File: src/rtl/learn_sequencer.sv
// rtl/learn_sequencer.sv - turns a fire-mask learning request into per-neuron weight_change passes
//
// Purpose: for each selected output neuron, issue one weight-update pass to
// weight_change (start pulse, potentiate/depress flag, input-address sweep,
// bank select, learning rates), then wait for its completion pulse. Also owns
// the learning-rate registers and their periodic decay.
//
// Ports:
//   clk, rst                   clock, asynchronous active-high reset
//   learn_req, fire_mask       one-cycle request and the neurons that spiked
//   valid_wch                  pass-complete pulse from weight_change
//   eta_load, eta_*_in         rate load, accepted only while idle
//   start_wch                  one-cycle pass start (ip_select is 0 that cycle)
//   spike_hold                 1 = potentiate, 0 = depress
//   ip_select                  input index / weight read address
//   neuron_sel                 active neuron bank
//   del_w_plus, del_w_minus    current learning rates, signed Q(W-12).12
//   busy                       high whenever not idle
//   learn_done                 one-cycle pulse when a request finishes
//   req_dropped                one-cycle pulse: request arrived while busy
//   wch_timeout                one-cycle pulse: a pass was abandoned
module learn_sequencer #(
  parameter int N             = 8,
  parameter int N1            = 784,
  parameter int W             = 24,
  parameter int DEPRESS_ALL   = 1,
  parameter int ETA_PLUS_INIT = 256,
  parameter int ETA_MINUS_INIT = 512,
  parameter int ETA_MIN       = 16,
  parameter int DECAY_PERIOD  = 64,
  parameter int DECAY_SHIFT   = 4,
  parameter int TIMEOUT       = 2048
) (
  input  logic                 clk,
  input  logic                 rst,
  input  logic                 learn_req,
  input  logic [N-1:0]         fire_mask,
  input  logic                 valid_wch,
  input  logic                 eta_load,
  input  logic [W-1:0]         eta_plus_in,
  input  logic [W-1:0]         eta_minus_in,
  output logic                 start_wch,
  output logic                 spike_hold,
  output logic [9:0]           ip_select,
  output logic [$clog2(N)-1:0] neuron_sel,
  output logic [W-1:0]         del_w_plus,
  output logic [W-1:0]         del_w_minus,
  output logic                 busy,
  output logic                 learn_done,
  output logic                 req_dropped,
  output logic                 wch_timeout
);

  localparam int SW = $clog2(N);
  localparam int JW = $clog2(N + 1);
  localparam int TW = $clog2(TIMEOUT + 1);
  localparam int RW = $clog2(DECAY_PERIOD + 2);

  localparam logic [2:0] IDLE  = 3'd0;
  localparam logic [2:0] SCAN  = 3'd1;
  localparam logic [2:0] START = 3'd2;
  localparam logic [2:0] SWEEP = 3'd3;
  localparam logic [2:0] WAIT  = 3'd4;
  localparam logic [2:0] DONE  = 3'd5;

  localparam logic signed [W-1:0] ETA_MIN_S = W'(ETA_MIN);

  logic [2:0]    state;
  logic [N-1:0]  mask;
  logic [JW-1:0] j;
  logic [SW-1:0] jl;
  logic [TW-1:0] tcnt;
  logic [RW-1:0] req_cnt;

  assign jl = j[SW-1:0];

  // eta - eta/2^shift with an arithmetic shift, floored at ETA_MIN.
  function automatic logic [W-1:0] decay(input logic [W-1:0] eta);
    logic signed [W-1:0] s;
    logic signed [W-1:0] d;
    s = $signed(eta);
    d = s - (s >>> DECAY_SHIFT);
    if (d < ETA_MIN_S) d = ETA_MIN_S;
    return $unsigned(d);
  endfunction

  always_ff @(posedge clk or posedge rst) begin
    if (rst) begin
      state       <= IDLE;
      mask        <= '0;
      j           <= '0;
      tcnt        <= '0;
      req_cnt     <= '0;
      start_wch   <= 1'b0;
      spike_hold  <= 1'b0;
      ip_select   <= '0;
      neuron_sel  <= '0;
      del_w_plus  <= W'(ETA_PLUS_INIT);
      del_w_minus <= W'(ETA_MINUS_INIT);
      busy        <= 1'b0;
      learn_done  <= 1'b0;
      req_dropped <= 1'b0;
      wch_timeout <= 1'b0;
    end else begin
      start_wch   <= 1'b0;
      learn_done  <= 1'b0;
      req_dropped <= 1'b0;
      wch_timeout <= 1'b0;

      if (learn_req && state != IDLE) req_dropped <= 1'b1;

      case (state)
        IDLE: begin
          // Load first so a request in the same cycle runs with the new rates.
          if (eta_load) begin
            del_w_plus  <= eta_plus_in;
            del_w_minus <= eta_minus_in;
          end
          if (learn_req) begin
            mask  <= fire_mask;
            j     <= '0;
            busy  <= 1'b1;
            state <= SCAN;
          end
        end

        SCAN: begin
          if (j == JW'(N)) begin
            learn_done <= 1'b1;
            state      <= DONE;
          end else if (mask[jl] || DEPRESS_ALL != 0) begin
            spike_hold <= mask[jl];
            neuron_sel <= jl;
            start_wch  <= 1'b1;
            ip_select  <= '0;
            state      <= START;
          end else if (j == JW'(N - 1)) begin
            // Skipping the last neuron ends the request without an extra scan.
            j          <= j + JW'(1);
            learn_done <= 1'b1;
            state      <= DONE;
          end else begin
            j <= j + JW'(1);
          end
        end

        START: begin
          ip_select <= 10'd1;
          state     <= SWEEP;
        end

        SWEEP: begin
          if (ip_select == 10'(N1 - 1)) begin
            ip_select <= '0;
            tcnt      <= '0;
            state     <= WAIT;
          end else begin
            ip_select <= ip_select + 10'd1;
          end
        end

        WAIT: begin
          if (valid_wch) begin
            j     <= j + JW'(1);
            tcnt  <= '0;
            state <= SCAN;
          end else if (tcnt == TW'(TIMEOUT - 1)) begin
            wch_timeout <= 1'b1;
            j           <= j + JW'(1);
            tcnt        <= '0;
            state       <= SCAN;
          end else begin
            tcnt <= tcnt + TW'(1);
          end
        end

        DONE: begin
          busy  <= 1'b0;
          state <= IDLE;
          if (DECAY_PERIOD != 0) begin
            if (req_cnt == RW'(DECAY_PERIOD - 1)) begin
              req_cnt     <= '0;
              del_w_plus  <= decay(del_w_plus);
              del_w_minus <= decay(del_w_minus);
            end else begin
              req_cnt <= req_cnt + RW'(1);
            end
          end
        end

        default: begin
          busy  <= 1'b0;
          state <= IDLE;
        end
      endcase
    end
  end

endmodule

File: config.mk
export PLATFORM = asap7
export DESIGN_NAME = learn_sequencer
export DESIGN_NICKNAME = d
export VERILOG_FILES = /design/src/rtl/learn_sequencer.sv
export SDC_FILE = /design/constraint.sdc
export NUM_CORES = 1
export LEC_CHECK = 0
export ABC_AREA = 1
export ABC_CLOCK_PERIOD_IN_PS = 1894
export BUFFER_PORTS_ARGS = -buffer_cell BUFx2_ASAP7_75t_R
export CORE_UTILIZATION = 60
export CORNER = WC
export DETAILED_ROUTE_END_ITERATION = 10
export PLACE_DENSITY = 0.94
export RECOVER_POWER = 25
export SLEW_MARGIN = 20
export SYNTH_ARGS = -nofsm -noshare
export SYNTH_HDL_FRONTEND = slang
export SYNTH_SLANG_ARGS = --single-unit
File: constraint.sdc
# times in ps, capacitances in fF
create_clock -name clk -period 1894 [get_ports clk]
set_clock_uncertainty 5 [all_clocks]
set_input_delay 378.8 -clock clk [delete_from_list [all_inputs] [get_ports clk]]
set_output_delay 378.8 -clock clk [all_outputs]
set_load 2 [all_outputs]
==> flow_summary.yaml <==
outcome:
  outcome: "complete, but fails checks"
  violations: "capacitance limit, slew limit"
worst_setup_path:
  start_kind: "register"
  cp_common_cell: "AO21x1"
  worstReg2RegEnd: "del_w_plus[21]$_DFFE_PP0P_"
  ff2ff_path_depth: 10
  cp-end-kind: "register"
  worstPathCellList: "INVx1 > AND3x1 > BUFx4f > INVx3 > OR5x1 > AND2x2 > BUFx3 > AO21x1 > AO21x1 > OA21x2"
  r2r_slack_ps: 946
  critPathSlowestCell: "OR5x1"
  r2r_start: "state[2]$_DFFE_PP0P_"
  crit_fanout: 44
  worst_ep_required_time_ps: 1966
  crit_type: "reg2reg"
  arrival_ps: 1019
  max_stage_delay_ps: 161
floorplan:
  pin_count: 128
  placementRows: 56
  die_w_um: 17.2
  fp.coreArea_um2: 229
  start_util_pct: 60.7
  die_area_um2: 297
  die_y_um: 17.2
cells_and_area:
  fill_cells: 1092
  nNetsFinal: 1423
  multi_input_area_um2: 87.6
  drive_above_1_share_pct: 25.2
  seqCellArea_um2: 38.3
  area_delta_synth_final_pct: 11.5
  diodes: 0
  final_common_cell: "INVx1"
  final_cell_mix: "INVx1 (183), BUFx2 (131), NAND2x1 (129)"
synth:
  synth_top_area_share_pct: 27.5
  synth_area_leaders: "DFFASRHQNx1 (28%), AOI21x1 (9.2%), NAND2x1 (8.1%)"
  synth_xor_area_share_pct: 9.22
  synth_comb_area_leader: "simple AND/OR/NAND/NOR gates"
  synth-compound-area-share_pct: 24.6
  synthSimpleGateAreaFrac_pct: 28.3
  yosysSeqAreaShare_pct: 27.5
  yosysWarnings: 1
  synthAdderAreaFrac_pct: 0.764
  ys_ff_latch: 101
  synth_cell_types: 40
  syn_avg_cell_area_um2: 0.120
  synth_top_area_cell: "DFFASRHQNx1"
  synthesis.area_um2: 139
  syn_inst: 1162
grt:
  grt_util_all_layers_pct: 12.2
  first_global_vias: 9819
  use_m4_pct: 2.98
  grt_pass1_wl_um: 4800
  grt_use_m2_pct: 27.5
  gr-usage-m3_pct: 26.4
  busiest_layer: "M2"
  overflow: 0
  grt_max_degree: 58
sta:
  rsz0062_at_grt: "false"
  max_freq_mhz: 1060
  maxSlewHeadroom_pct: -134
  finalCritPeriodShare_pct: 50.0
  finalHoldViolations: 0
  finalSetupViolCount: 0
  tns_ps: 0
  period_minus_slack_ps: 948
  worst_pin_slew_ps: 748
  slew_viol_final: 58
place:
  port_buffers: 127
  place.gp.congestion: 0.606
  dp_hpwl_um: 2430
clock_tree:
  ctsHtreeMaxLevel: 3
  cts_hold_buffers: 0
  numCtsBuffers: 9
  cts_setup_buffers: 0
  clkSinkCount: 101
  cts_resized: 0
  insertion_delay_ps: 102
  cts_root_buffer: "BUFx4"
  clkTransAtPathRegs_ps: 51
  cts_buffer_depth: 2
  cts_tree: "built"
detailed_routing:
  dr_wl_m4_um: 371
  drc: 0
  ant_nets: 0
  wl_m2_um: 986
  wirelength_um: 3010
  first_pass_iters: 4
  wire_per_inst_um: 2.04
  num_vias: 10600
  drtIter0Drc: 184
  via_per_inst: 7.17
  wl_m3_um: 1590
power_and_ir_drop:
  powerDensity_nw_per_um2: 3670
  total_power_uw: 569
  power.leakage_uw: 1.47
  max-vdd-ir-drop_mv: 1.62
hold_path:
  hold_class: "reg2reg"
  hold-path-endpoint: "req_cnt[6]$_DFFE_PP0P_"
  hold_depth: 1
  holdCritStartpoint: "req_cnt[6]$_DFFE_PP0P_"
run:
  cap_violations: 1
==> cell type report <==
class                      instances  share of cell area (%)
multi-input combinational        812                    56.4
tap                              112                    2.10
inverter                         199                    5.82
clock inverter                     5                   0.695
sequential                       101                    24.7
timing repair buffer             136                    6.60
tie                              101                    2.85
clock buffer                      11                   0.836
==> how the worst max path moves through the flow <==
| stage | startpoint | end | cells after the start |
|---|---|---|---|
| after floorplan | rst | del_w_minus[9]$_DFFE_PP1P_ | 1 |
| after global placement | state[2]$_DFFE_PP0P_ | del_w_plus[19]$_DFFE_PP0P_ | 9 |
| after detailed placement | state[2]$_DFFE_PP0P_ | del_w_plus[23]$_DFFE_PP0P_ | 9 |
| after CTS | state[2]$_DFFE_PP0P_ | del_w_plus[23]$_DFFE_PP0P_ | 9 |
| after global routing | state[2]$_DFFE_PP0P_ | del_w_plus[21]$_DFFE_PP0P_ | 10 |
| final | state[2]$_DFFE_PP0P_ | del_w_plus[21]$_DFFE_PP0P_ | 10 |
==> flip-flops by register name (all words and copies together) (netlist names) <==
register and count:
mask 8, wch_timeout 1, neuron_sel 3, req_cnt 7, del_w_plus 24, del_w_minus 24
j 4, state 3, start_wch 1, req_dropped 1, tcnt 12, ip_select 10
spike_hold 1, busy 1, learn_done 1
==> worst max-delay path, delay by kind of cell, from the launching register on <==
| kind | cells | cell delay (ps) |
|---|---|---|
| AOI/OAI and AO/OA | 3 | 113 |
| buffers and inverters | 4 | 323 |
| and+or+nand+nor | 3 | 336 |
| DFF | 1 | 125 |
==> synthesized netlist by cell type, drive strengths merged <==
master / count
DFFASRHQN: 101
OR3: 18
AO22: 1
NOR2: 128
OA211: 2
AOI21: 110
AOI22: 10
BUF: 49
XOR2: 54
OR5: 2
OAI21: 69
OR4: 1
NAND2: 140
INV: 199
AND4: 5
AO221: 4
TIEHI: 1
OA22: 9
AND2: 32
AND3: 63
AO21: 69
XNOR2: 26
FA: 2
NOR3: 4
OA21: 30
NAND3: 21
AOI211: 2
MAJ: 5
OR2: 4
AOI221: 1
==> power breakdown <==
group | total (µW) | switching (µW) | internal (µW) | leakage, µW
logic | 438 | 258 | 179 | 1.20
registers | 99.8 | 29.9 | 69.7 | 0.233
clock network | 31.5 | 19.5 | 12.0 | 0.0354
==> metrics by stage <==
| step | hold WS (ps) | cells | worst slack, ps | cell area [µm²] | util [%] |
|---|---|---|---|---|---|
| 2_1_floorplan | 73.1 | 1262 | 892 | 144 | - |
| 3_3_place_gp | 76.9 | 1457 | 909 | 152 | 66.4 |
| 3_5_place_dp | 80.0 | 1457 | 892 | 152 | 66.4 |
| 4_1_cts | 80.1 | 1473 | 883 | 155 | 67.4 |
| 5_1_grt | 83.9 | 1477 | 925 | 155 | 67.6 |
| 6_report | 81.2 | 1477 | 946 | 155 | 67.6 |
==> routing by layer <==
metal,vias up,part of all wire (%)
M2,5746,33
M1,4000,-
M5,0,2.3
M3,770,53
M4,80,12
M7,-,0
M6,0,0
==> logic make-up (layout without fill, tap and decap cells) <==
group                      Yosys count  after routing
AOI/OAI and AO/OA                  307            307
xor gates and xnor gates            80             80
adders and majority gates            7              7
buffers and inverters              248            351
DFF                                101            101
other                                1            101
and+or+nand+nor                    418            418
Power figures use the tool's default switching activity.
